### src/rtl/bit_serializer_if.sv
// bit_serializer_if
//   Bundles the word-side handshake and the serial-side outputs of
//   bit_serializer. W must match the W of the serializer it is bound to.
//
//   data_in      word to serialize (producer -> serializer)
//   data_valid   data_in is valid this cycle (producer -> serializer)
//   data_ready   holding register empty (serializer -> producer)
//   serial_out   serial bit stream, feeds the detector's `in`
//   serial_valid serial_out carries a data bit
//   frame_start  high during the first bit of each word
//   busy         shifter active or holding register occupied
//
//   master: the producer / observer side.
//   slave : the serializer itself.
interface bit_serializer_if #(
  parameter int W = 8
) ();
  logic [W-1:0] data_in;
  logic         data_valid;
  logic         data_ready;
  logic         serial_out;
  logic         serial_valid;
  logic         frame_start;
  logic         busy;

  modport master (
    output data_in,
    output data_valid,
    input  data_ready,
    input  serial_out,
    input  serial_valid,
    input  frame_start,
    input  busy
  );

  modport slave (
    input  data_in,
    input  data_valid,
    output data_ready,
    output serial_out,
    output serial_valid,
    output frame_start,
    output busy
  );
endinterface

### src/rtl/bit_serializer.sv
// bit_serializer
//   Parallel-to-serial stage feeding the 1011 sequence detector.
//   A W-bit word is accepted over valid/ready into a one-word holding
//   register, then shifted out one bit per clock. A word waiting in the
//   holding register is loaded on the edge that retires the last bit of
//   the current word, so back-to-back words leave no gap. While nothing is
//   being shifted, serial_out sits at IDLE_BIT.
//
//   Parameters
//     W          word width, 2..32
//     MSB_FIRST  1: bit W-1 leaves first; 0: bit 0 leaves first
//     IDLE_BIT   level on serial_out while not shifting
//
//   Ports
//     clk    rising-edge clock
//     reset  asynchronous, active-high; discards in-flight and held words
//     bus    bit_serializer_if slave modport (handshake + serial outputs)
//
//   Every output comes straight from a flop or from a function of flops;
//   data_ready has no combinational dependence on data_valid.
module bit_serializer #(
  parameter int W         = 8,
  parameter bit MSB_FIRST = 1'b1,
  parameter bit IDLE_BIT  = 1'b0
) (
  input  logic            clk,
  input  logic            reset,
  bit_serializer_if.slave bus
);

  localparam int CW = $clog2(W);
  localparam logic [CW-1:0] LAST = CW'(W - 1);

  typedef enum logic {
    IDLE,
    SHIFT
  } state_t;

  state_t         state;
  logic [W-1:0]   hold_reg;
  logic           hold_valid;
  logic [W-1:0]   shift_reg;
  logic [CW-1:0]  bit_cnt;
  logic           serial_out_r;
  logic           serial_valid_r;
  logic           frame_start_r;
  logic           accept;

  // Bit that leaves first from a given word image.
  function automatic logic lead_bit(input logic [W-1:0] v);
    return MSB_FIRST ? v[W-1] : v[0];
  endfunction

  // Word image after one bit has left; vacated position fills with 0.
  function automatic logic [W-1:0] advance(input logic [W-1:0] v);
    return MSB_FIRST ? {v[W-2:0], 1'b0} : {1'b0, v[W-1:1]};
  endfunction

  // Accept only into an empty holding register; draining needs it full,
  // so an accept and a drain never land on the same edge.
  assign accept = bus.data_valid && !hold_valid;

  always_ff @(posedge clk or posedge reset) begin
    if (reset) begin
      state          <= IDLE;
      hold_reg       <= '0;
      hold_valid     <= 1'b0;
      shift_reg      <= '0;
      bit_cnt        <= '0;
      serial_out_r   <= IDLE_BIT;
      serial_valid_r <= 1'b0;
      frame_start_r  <= 1'b0;
    end else begin
      if (accept) begin
        hold_reg   <= bus.data_in;
        hold_valid <= 1'b1;
      end

      unique case (state)
        IDLE: begin
          if (hold_valid) begin
            shift_reg      <= hold_reg;
            hold_valid     <= 1'b0;
            bit_cnt        <= '0;
            serial_out_r   <= lead_bit(hold_reg);
            serial_valid_r <= 1'b1;
            frame_start_r  <= 1'b1;
            state          <= SHIFT;
          end
        end

        SHIFT: begin
          if (bit_cnt == LAST) begin
            if (hold_valid) begin
              // Reload on the last-bit edge: next word starts with no bubble.
              shift_reg      <= hold_reg;
              hold_valid     <= 1'b0;
              bit_cnt        <= '0;
              serial_out_r   <= lead_bit(hold_reg);
              serial_valid_r <= 1'b1;
              frame_start_r  <= 1'b1;
            end else begin
              shift_reg      <= '0;
              bit_cnt        <= '0;
              serial_out_r   <= IDLE_BIT;
              serial_valid_r <= 1'b0;
              frame_start_r  <= 1'b0;
              state          <= IDLE;
            end
          end else begin
            // serial_out is registered, so it takes the leading bit of the
            // image that shift_reg is about to hold.
            shift_reg      <= advance(shift_reg);
            serial_out_r   <= lead_bit(advance(shift_reg));
            bit_cnt        <= bit_cnt + CW'(1);
            frame_start_r  <= 1'b0;
          end
        end

        default: state <= IDLE;
      endcase
    end
  end

  assign bus.data_ready   = !hold_valid;
  assign bus.serial_out   = serial_out_r;
  assign bus.serial_valid = serial_valid_r;
  assign bus.frame_start  = frame_start_r;
  assign bus.busy         = (state == SHIFT) || hold_valid;

endmodule

### src/flat_wrapper.sv
// flat-port wrapper written by rule: the top's interface ports become plain ports
module bit_serializer_flat 
#(
  parameter int W         = 8,
  parameter bit MSB_FIRST = 1'b1,
  parameter bit IDLE_BIT  = 1'b0
)
  (clk, reset, bus_data_in, bus_data_valid, bus_data_ready, bus_serial_out, bus_serial_valid, bus_frame_start, bus_busy);
  bit_serializer_if #(.W(W)) bus_i ();
  input  logic clk;
  input  logic reset;
  input wire logic [$bits(bus_i.data_in)-1:0] bus_data_in;
  input wire logic [$bits(bus_i.data_valid)-1:0] bus_data_valid;
  output wire logic [$bits(bus_i.data_ready)-1:0] bus_data_ready;
  output wire logic [$bits(bus_i.serial_out)-1:0] bus_serial_out;
  output wire logic [$bits(bus_i.serial_valid)-1:0] bus_serial_valid;
  output wire logic [$bits(bus_i.frame_start)-1:0] bus_frame_start;
  output wire logic [$bits(bus_i.busy)-1:0] bus_busy;
  assign bus_i.data_in = bus_data_in;
  assign bus_i.data_valid = bus_data_valid;
  assign bus_data_ready = bus_i.data_ready;
  assign bus_serial_out = bus_i.serial_out;
  assign bus_serial_valid = bus_i.serial_valid;
  assign bus_frame_start = bus_i.frame_start;
  assign bus_busy = bus_i.busy;
  bit_serializer #(.W(W), .MSB_FIRST(MSB_FIRST), .IDLE_BIT(IDLE_BIT)) u_core (.clk(clk), .reset(reset), .bus(bus_i));
endmodule
### config.mk
export PLATFORM = ihp-sg13g2
export DESIGN_NAME = bit_serializer_flat
export DESIGN_NICKNAME = d
export VERILOG_FILES = /design/src/rtl/bit_serializer_if.sv /design/src/rtl/bit_serializer.sv /design/src/flat_wrapper.sv
export SDC_FILE = /design/constraint.sdc
export NUM_CORES = 1
export LEC_CHECK = 0
export BUFFER_PORTS_ARGS = -buffer_cell sg13g2_buf_2
export CAP_MARGIN = 40
export CORE_AREA = 20 20 83 86
export CTS_BUF_LIST = sg13g2_buf_4 sg13g2_buf_8
export DETAILED_ROUTE_END_ITERATION = 12
export DIE_AREA = 0 0 103 106
export GPL_TIMING_DRIVEN = 0
export PLACE_DENSITY_LB_ADDON = 0.15
export REMOVE_ABC_BUFFERS = 1
export SLEW_MARGIN = 25
export SYNTH_ARGS = -nofsm -noshare
export SYNTH_HDL_FRONTEND = slang
export SYNTH_SLANG_ARGS = --single-unit
### constraint.sdc
create_clock -name clk -period 2.2 [get_ports clk]
set_input_delay 0.22 -clock clk [delete_from_list [all_inputs] [get_ports clk]]
set_output_delay 0.22 -clock clk [all_outputs]
set_load 0.02 [all_outputs]
== Word-level counts from Yosys, hierarchy flattened ==
Cells that the tools add are included.

* Register bits after elaboration: 23
* Input port bits: 11
* Logic and storage cells: 40
* Output and inout port bits: 5

* Bitwise gates (word level): 1
* Mux-type cells: 23
* $add $sub $neg: 1
* Equal/unequal tests: 3
* Reductions and logical operators: 4

{| class="wikitable"
|+ Operators by type and width
! operator !! number
|-
| $mux W7 || 3
|-
| $pmux W7 S2 || 1
|-
| $mux W1 || 11
|-
| $pmux W1 S2 || 5
|-
| $mux W3 || 2
|-
| $pmux W3 S2 || 1
|-
| $add A3 B1 Y3 const B || 1
|-
| $eq A3 B3 Y1 const B || 1
|-
| $ne A2 B1 Y1 const B || 1
|-
| $ne A2 B2 Y1 const B || 1
|-
| $reduce_and A2 Y1 || 1
|-
| $logic_and A1 B1 Y1 || 1
|-
| $logic_not A1 Y1 || 1
|-
| $logic_or A1 B1 Y1 || 1
|-
| $not A1 Y1 || 1
|}

== Longest topological paths before layout ==
Gate-level depths: netlist (run 1).

* Depth after elaboration: 6
* Depth in mapped cells: 5
* Depth with buffers taken out: 3

== Worst setup path before layout (run 1) ==
OpenSTA, ideal clock, no wires.

* Path kind: register to register
* Start: register u_core.bit_cnt[0]
* End: register u_core.hold_valid
* Path buffers: 2
* Arrival: 0.659 ns
* Data required time: 2.081 ns
* Library setup time: 0.119 ns
* Period minus slack after synthesis: 0.778 ns
* Stages on the path, launching flop included: 6
* Slack: 1.422 ns
* Path through: dfrbpq_1 -> nand3_1 -> buf_4 -> and2_1 -> buf_4 -> a21o_1

* Longest elaborated chain between the ends: 3

{| class="wikitable"
|+ RTL lines
! item !! RTL line !! text
|-
| start: declaration || bit_serializer.sv:43 || <nowiki>logic [CW-1:0] bit_cnt;</nowiki>
|-
| start signal: assignment || bit_serializer.sv:115 || <nowiki>bit_cnt <= bit_cnt + CW'(1);</nowiki>
|-
| $eq A3 B3 Y1 || bit_serializer.sv:93 || <nowiki>if (bit_cnt == LAST) begin</nowiki>
|-
| $mux W1 || bit_serializer.sv:93 ||
|-
| $pmux W1 S2 || bit_serializer.sv:79 || <nowiki>unique case (state)</nowiki>
|-
| end signal: assignment || bit_serializer.sv:76 || <nowiki>hold_valid <= 1'b1;</nowiki>
|-
| end signal: assignment || bit_serializer.sv:83 || <nowiki>hold_valid <= 1'b0;</nowiki>
|-
| end signal: assignment || bit_serializer.sv:97 || <nowiki>hold_valid <= 1'b0;</nowiki>
|-
| end: declaration || bit_serializer.sv:41 || <nowiki>logic hold_valid;</nowiki>
|}

No other way between the ends.
A chain may end at the register's enable or synchronous reset.

== Worst setup path after layout (run 1) ==
* Start: register u_core.state
* End: output port bus_busy

* Longest elaborated chain between the ends: 1

{| class="wikitable"
|+ RTL lines
! item !! RTL line !! text
|-
| start: declaration || bit_serializer.sv:39 || <nowiki>state_t state;</nowiki>
|-
| start signal: assignment || bit_serializer.sv:65 || <nowiki>state <= IDLE;</nowiki>
|-
| start signal: assignment || bit_serializer.sv:88 || <nowiki>state <= SHIFT;</nowiki>
|-
| start signal: assignment || bit_serializer.sv:108 || <nowiki>state <= IDLE;</nowiki>
|-
| $logic_or A1 B1 Y1 || bit_serializer.sv:129 || <nowiki>assign bus.busy = (state == SHIFT) || hold_valid;</nowiki>
|-
| end: declaration || flat_wrapper.sv:18 || <nowiki>output wire logic [$bits(bus_i.busy)-1:0] bus_busy;</nowiki>
|}

No other way between the ends.

==> results of run 1 <==
==> cells by family after synthesis <==
logic type	count (synthesis)	share of synthesized area, %
buffers and inverters	12	5.244
multiplexers	10	9.710
AO/OA/AOI/OAI	22	11.83
AND/OR/NAND/NOR	28	12.91
flip-flops	23	60.30
==> cell usage after synthesis <==
master    count  share of area (%)
dfrbpq_1     23                 60
nand2_1      11                4.3
mux2_1       10                9.7
o21ai_1       9                4.4
a22oi_1       8                4.6
and2_1        7                3.4
inv_1         7                2.0
a21oi_1       3                1.5
buf_4         3                2.3
nand3_1       3                1.5
a21o_1        2                1.4
nor2b_1       2               0.97
and4_1        1               0.78
buf_1         1               0.39
buf_2         1               0.49
nand4_1       1               0.58
nor2_1        1               0.39
nor2_2        1               0.58
or2_1         1               0.49
==> cell type report <==
| class | count | area (sq um) |
|---|---|---|
| fillers | 218 | 1671 |
| flip-flops and latches | 23 | 1127 |
| repair buffers | 26 | 215.9 |
| clock buffers | 5 | 72.58 |
| inverters | 7 | 38.10 |
| clock inverters | 1 | 5.443 |
| multi-input cells | 60 | 644.1 |
==> through the flow <==
step	hold WS, ps	setup WS [ps]	instances	util [%]	power, mW
6_report	222.7	1061	122	55.72	1.372
5_1_grt	208.5	964.3	122	55.72	1.452
4_1_cts	217.3	1051	122	55.72	1.384
3_5_place_dp	279.9	1179	116	53.65	1.211
3_3_place_gp	278.2	1056	105	51.54	1.181
2_1_floorplan	270.9	1256	90	-	1.103
==> metal layers <==
| layer | share of wire, % | GRT usage [%] | vias to the layer above |
|---|---|---|---|
| Metal2 | 54 | 11.17 | 330 |
| Metal4 | 1.3 | 0 | 0 |
| Metal1 | - | - | 402 |
| Metal3 | 45 | 6.320 | 10 |
| Metal5 | 0 | 0 | - |
==> worst max path at each step <==
stage,start,to,slack (ps),depth (start not counted)
CTS,u_core.state,bus_busy,1050,5
floorplan,u_core.hold_valid,u_core.hold_reg[0],1260,2
finish,u_core.state,bus_busy,1060,5
global route,u_core.state,bus_busy,960,5
global placement,u_core.hold_valid,u_core.hold_reg[3],1060,2
detailed placement,u_core.hold_valid,u_core.hold_reg[2],1180,4
==> worst reg2reg max path: stages, from the launching register on <==
cell and delay, ps:
dfrbpq_1 180, buf_1 150, nor2b_1 130, buf_1 230, mux2_1 210
==> power groups by stage <==
stage / combinational [mW] / clock, mW / sequential [mW]
2_1_floorplan: 0.217 / 0 / 0.886
3_3_place_gp: 0.278 / 0 / 0.903
3_5_place_dp: 0.330 / 0 / 0.882
4_1_cts: 0.333 / 0.176 / 0.874
5_1_grt: 0.373 / 0.190 / 0.889
6_report: 0.329 / 0.171 / 0.872
==> results.cfg, run 1 <==
[outcome]
outcome = completed

[setup_path]
path_max_fanout = 8
start_kind = flip-flop
cp_cell_sequence = buf_1 -> nor2_2 -> buf_1 -> inv_1 -> buf_2
r2r_setup_slack_ps = 1190
reg2reg_depth = 4
worstSetupPathType = flip-flop to primary output
r2r-end = u_core.hold_reg[2]
crit_top_cell = buf_1
endpoint_kind = primary output
crit_buf_inv = 4
worstReg2RegStart = u_core.hold_valid
critPathTopFamily = buffers and inverters
crit_required_ps = 1980
critPathMaxStageDelay_ps = 180
cp_data_arrival_time_ps = 920
cp_slowest_cell = dfrbpq_1

[timing]
timing.fmax_mhz = 878.1
setup_violations = 0
timing.final.crit_share_pct = 51.77
slew_viol_final = 0
final_hold_viol_count = 0
max_slew_margin_pct = 90.77
setup_tns_ps = 0
skew_ps = 3.400
layout_min_cycle_time_ps = 1139
drv_fanout = 0
worst_pin_slew_ps = 231.3
grt_setup_unrepaired = false

[cells_and_area]
final_common_cell = dfrbpq_1
final_cell_mix = dfrbpq_1, buf_2, nand2_1, buf_1, mux2_1
syn_to_final_growth_pct = 12.52
largest_register_ffs = 8
layout.nets = 134
finish.instance_area_sq_mm = 0.002103
antenna_cells = 0
drive_gt1_share_pct = 17.21

[pwr]
p_int_mw = 1.052
leakage_nw = 112.2
swShare_pct = 23.34
switching_power_uw = 320.2
seqPwrFrac_pct = 63.6
pwr-share-comb_pct = 24.0
p_clk_share_pct = 12.5
peakVddDrop_v = 0.002468
power_density_mw_per_mm2 = 652.4

[logic_synthesis]
synth_seq_area_share_pct = 60.30
ys_types = 19
syn-mean-instance-area_sq_um = 19.67
yosysWarnings = 1
synth_cells = 95
synth_area_sq_mm = 0.001869
synth-seq-cells = 23

[placed_design]
io_buffer_count = 15
place_area_sq_mm = 0.002025
dp_hpwl_microns = 2250
gp_congestion = 0.4740

[clocking]
cts_buffers = 5
cts_hold_buf = 0
cts_resized = 0
clock_sinks = 23
htreeDepth = 2
clk_root_buffer_cell = buf_4
cts.path.max_buffers = 2
insertion_delay_ps = 190
cts_tree = done
cts_setup_buffers = 0
path_clk_slew_ps = 40

[detailed_routing]
wl_microns = 2941
drtAntennaViolNets = 0
wl_metal2_microns = 1591
dr_wl_metal4_microns = 38
drc = 0
metal3_length_microns = 1312
drt_first_pass_iters = 4
first_iter_violations = 32
wl_per_cell_microns = 24.11
routed_via_density = 6.082
vias = 742

[worst_hold_path]
hold_depth = 2
min_from = bus_data_in[4]
min_path_type = input pin to flip-flop
hold_end = u_core.hold_reg[4]

[global_route]
antenna_found_initial = 0
grt_pass1_wl_microns = 4924
grt_pass1_vias = 784
track_usage_pct = 4.190
overflow = 0
grt_max_degree = 9

[floorplanning]
row_count = 16
start_util_pct = 49.52
n_tap_cell = 0
num_io_pins = 16
die_area_sq_mm = 0.01092
fp.dieW_microns = 103
die_h_microns = 106
core_sq_mm = 0.003774

[job]
cap_violations = 0
Power figures use the tool's default switching activity.
==> inputs of run 2 (changes only) <==
clock period = 1.1 ns   (was 2.2 ns; I/O delays follow)
==> results.cfg, run 2 (synthesized netlist as in run 1, its figures left out) <==
[pwr]
pwr-share-comb_pct = 24.0
p_int_mw = 2.106
swShare_pct = 23.34
p_clk_share_pct = 12.4
seqPwrFrac_pct = 63.5
peakVddDrop_v = 0.004932
leakage_nw = 111.6
switching_power_uw = 641.2
power_mw = 2.747
power_density_mw_per_mm2 = 1304

[timing]
slew_viol_final = 0
layout_min_cycle_time_ps = 976.5
setup_violations = 0
timing.fmax_mhz = 1024
skew_ps = 3.394
max_slew_margin_pct = 90.81
final_hold_viol_count = 0
drv_fanout = 0
worst_pin_slew_ps = 230.4
setup_tns_ps = 0
timing.final.crit_share_pct = 88.77
grt_setup_unrepaired = false

[clocking]
htreeDepth = 2
cts_resized = 0
cts_hold_buf = 0
path_clk_slew_ps = 40
clock_sinks = 23
clk_root_buffer_cell = buf_4
cts_tree = done
cts.path.max_buffers = 2
cts_setup_buffers = 0
cts_buffers = 5
insertion_delay_ps = 190

[worst_hold_path]
min_path_type = input pin to flip-flop

[floorplanning]
num_io_pins = 16
die_area_sq_mm = 0.01092
fp.dieW_microns = 103
n_tap_cell = 0
core_sq_mm = 0.003774
start_util_pct = 49.52
die_h_microns = 106
row_count = 16

[global_route]
grt_pass1_vias = 784
grt_use_metal3_pct = 6.320
antenna_found_initial = 0
track_usage_pct = 4.190
metal2_usage_pct = 11.17
grt_busiest_layer = Metal2
grt_max_degree = 9
grt_pass1_wl_microns = 4924
overflow = 0
grtUsagemetal4_pct = 0

[cells_and_area]
syn_to_final_growth_pct = 12.72
largest_register_ffs = 8
final_common_cell = dfrbpq_1
n_fill_cell = 221
final_cell_mix = dfrbpq_1, buf_2, nand2_1
layout.nets = 134
drive_gt1_share_pct = 18.85
antenna_cells = 0

[detailed_routing]
routed_via_density = 6.098
drc = 0
vias = 744
wl_microns = 2945
drtAntennaViolNets = 0
wl_per_cell_microns = 24.14
drt_first_pass_iters = 4
first_iter_violations = 21

[setup_path]
cp_data_arrival_time_ps = 870
start_kind = flip-flop
crit_required_ps = 990
endpoint_kind = primary output
worstSetupPathType = flip-flop to primary output
path_max_fanout = 8

[job]
cap_violations = 0

[outcome]
outcome = completed

[placed_design]
io_buffer_count = 15
gp_congestion = 0.4740
dp_hpwl_microns = 2250
run 2: cell count changes in the layout (fill, tap and decap cells not counted):
cell and change:
buf_1 -2, buf_2 +2
run 2: layout make-up:
cell class | count | area [sq um] | share of cell area [%]
sequential | 23 | 1127 | 53.49
multi-input combinational | 60 | 644.1 | 30.58
timing repair buffer | 26 | 219.5 | 10.42
clock buffer | 5 | 72.58 | 3.445
inverter | 7 | 38.10 | 1.809
clock inverter | 1 | 5.443 | 0.2584
run 2: layer usage:
layer   wire (microns)  vias up  part of all wire [%]
Metal3            1301       13                    44
Metal5               0        -                     0
Metal2            1593      329                    54
Metal4              49        0                   1.7
Metal1               -      402                     -
run 2: worst paths after layout:
check	depth (start not counted)	start	to	slack (ps)
setup / recovery	5	u_core.state	bus_busy	120
hold / removal	2	bus_data_in[4]	u_core.hold_reg[4]	110
setup reg to reg	4	u_core.hold_valid	u_core.hold_reg[2]	170
hold reg to reg	2	u_core.bus.frame_start	u_core.bus.frame_start	290
max in group asynchronous	4	reset	u_core.shift_reg[1]	490
min in group asynchronous	3	reset	u_core.bit_cnt[1]	310
run 2: through the flow:
stage	cell area (sq um)	std cells	hold WS (ps)	setup slack (ps)	util [%]
global route	2107	122	98.42	40.98	55.82
CTS	2103	122	107.3	60.77	55.72
detailed placement	2025	116	279.9	78.71	53.65
global placement	1945	105	278.2	-43.78	51.54
finish	2107	122	112.6	123.5	55.82
floorplan	1809	90	239.2	156.5	-
run 2: worst max-delay path, stage by stage (launching register included):
cell	delay [ps]
dfrbpq_1	180
buf_1	140
nor2_2	90
buf_2	130
inv_1	40
buf_2	90
run 2: power groups by stage:
stage	registers, mW	logic, mW	clock network [mW]
2_1_floorplan	1.77	0.434	0
3_3_place_gp	1.81	0.555	0
3_5_place_dp	1.76	0.659	0
4_1_cts	1.75	0.667	0.352
5_1_grt	1.78	0.748	0.380
6_report	1.74	0.661	0.342
==> inputs of run 3 (changes only) <==
CTS_BUF_LIST = sg13g2_buf_16   (was sg13g2_buf_4 sg13g2_buf_8)
==> results.cfg, run 3 (synthesized netlist as in run 1, its figures left out) <==
[timing]
hold-worst-slack_ps = 168.8
max_slew_margin_pct = 90.87
setup_violations = 0
timing.final.crit_share_pct = 90.99
worst_pin_slew_ps = 229.0
slew_viol_final = 0
final_hold_viol_count = 0
layout_min_cycle_time_ps = 1001
drv_fanout = 0
timing.fmax_mhz = 999.2
grt_setup_unrepaired = false
skew_ps = 0.9252

[pwr]
power_density_mw_per_mm2 = 1468
power_mw = 3.313
peakVddDrop_v = 0.007122
leakage_nw = 108.8

[setup_path]
cp_data_arrival_time_ps = 1010
path_max_fanout = 8
crit_buf_inv = 2
cp_cell_sequence = buf_1 -> nor2b_1 -> buf_1 -> mux2_1
crit_top_cell = buf_1
worstSetupPathType = flip-flop to flip-flop
crit_required_ps = 1110
critPathTopFamily = buffers and inverters
cp_slowest_cell = buf_1
critPathMaxStageDelay_ps = 230
start_kind = flip-flop
endpoint_kind = flip-flop

[global_route]
overflow = 0
grt_pass1_vias = 791
antenna_found_initial = 0
grt_pass1_wl_microns = 4932
track_usage_pct = 4.171
grt_max_degree = 9

[cells_and_area]
antenna_cells = 0
largest_register_ffs = 8
drive_gt1_share_pct = 17.21
final_cell_mix = dfrbpq_1, buf_2, nand2_1, buf_1, mux2_1
n_fill_cell = 203
final_common_cell = dfrbpq_1
syn_to_final_growth_pct = 20.78
layout.nets = 134
fin_util_pct = 59.81

[placed_design]
gp_congestion = 0.4740
io_buffer_count = 15
dp_hpwl_microns = 2250

[floorplanning]
fp.dieW_microns = 103
die_h_microns = 106
die_area_sq_mm = 0.01092
core_sq_mm = 0.003774
row_count = 16
start_util_pct = 49.52
n_tap_cell = 0
num_io_pins = 16

[clocking]
htreeDepth = 2
cts.path.max_buffers = 2
cts_buffers = 5
clock_sinks = 23
insertion_delay_ps = 130
clk_root_buffer_cell = buf_16
cts_setup_buffers = 0
cts_resized = 0
cts_hold_buf = 0
cts_tree = done
path_clk_slew_ps = 20

[detailed_routing]
highest_layer = Metal4
vias = 736
drt_first_pass_iters = 4
wl_metal2_microns = 1631
routed_via_density = 6.033
metal3_length_microns = 1269
wl_microns = 2936
dr_wl_metal4_microns = 35
first_iter_violations = 18
drtAntennaViolNets = 0
wl_per_cell_microns = 24.07
drc = 0

[job]
cap_violations = 0

[outcome]
outcome = completed

[worst_hold_path]
min_path_type = input pin to flip-flop
run 3: cell types whose count changed in the layout (fill, tap and decap cells not counted):
| cell | delta |
|---|---|
| buf_4 | -5 |
| buf_2 | -2 |
| buf_1 | +2 |
| buf_16 | +5 |
run 3: power breakdown:
group          total, mW  switching (mW)  internal [mW]
clock network      0.905           0.241          0.664
registers           1.75           0.139           1.61
logic              0.655           0.329          0.326
total               3.31           0.709           2.60
run 3: area by class of cell:
type / instances / area, sq um / area share [%]
multi-input cells: 60 / 644.1 / 28.54
clock inverters: 1 / 5.443 / 0.2412
clock buffers: 5 / 226.8 / 10.05
flip-flops and latches: 23 / 1127 / 49.92
repair buffers: 26 / 215.9 / 9.566
inverters: 7 / 38.10 / 1.688
run 3: layer usage:
layer / vias to the layer above / GRT usage [%]
Metal1: 401 / -
Metal2: 325 / 11.13
Metal3: 10 / 6.287
Metal4: 0 / 0
Metal5: - / 0
run 3: through the flow:
step | cell area [sq um] | TNS [ps] | instances | worst slack (ps)
final | 2257 | 0 | 122 | 99.16
after global placement | 1945 | -334.6 | 105 | -43.78
after CTS | 2257 | 0 | 122 | 70.52
after global routing | 2257 | 0 | 122 | 0.1140
after floorplan | 1809 | 0 | 90 | 156.5
after detailed placement | 2025 | 0 | 116 | 78.71
run 3: final timing paths:
path	start	end	slack (ps)	cells after the start
min in group asynchronous	reset	u_core.bit_cnt[1]	360	3
max in group asynchronous	reset	u_core.shift_reg[2]	440	4
worst min-delay path	bus_data_in[4]	u_core.hold_reg[4]	170	2
worst min register to register	u_core.bus.frame_start	u_core.bus.frame_start	280	2
worst max register to register	u_core.hold_valid	u_core.hold_reg[2]	100	4
worst max-delay path	u_core.hold_valid	u_core.hold_reg[2]	100	4
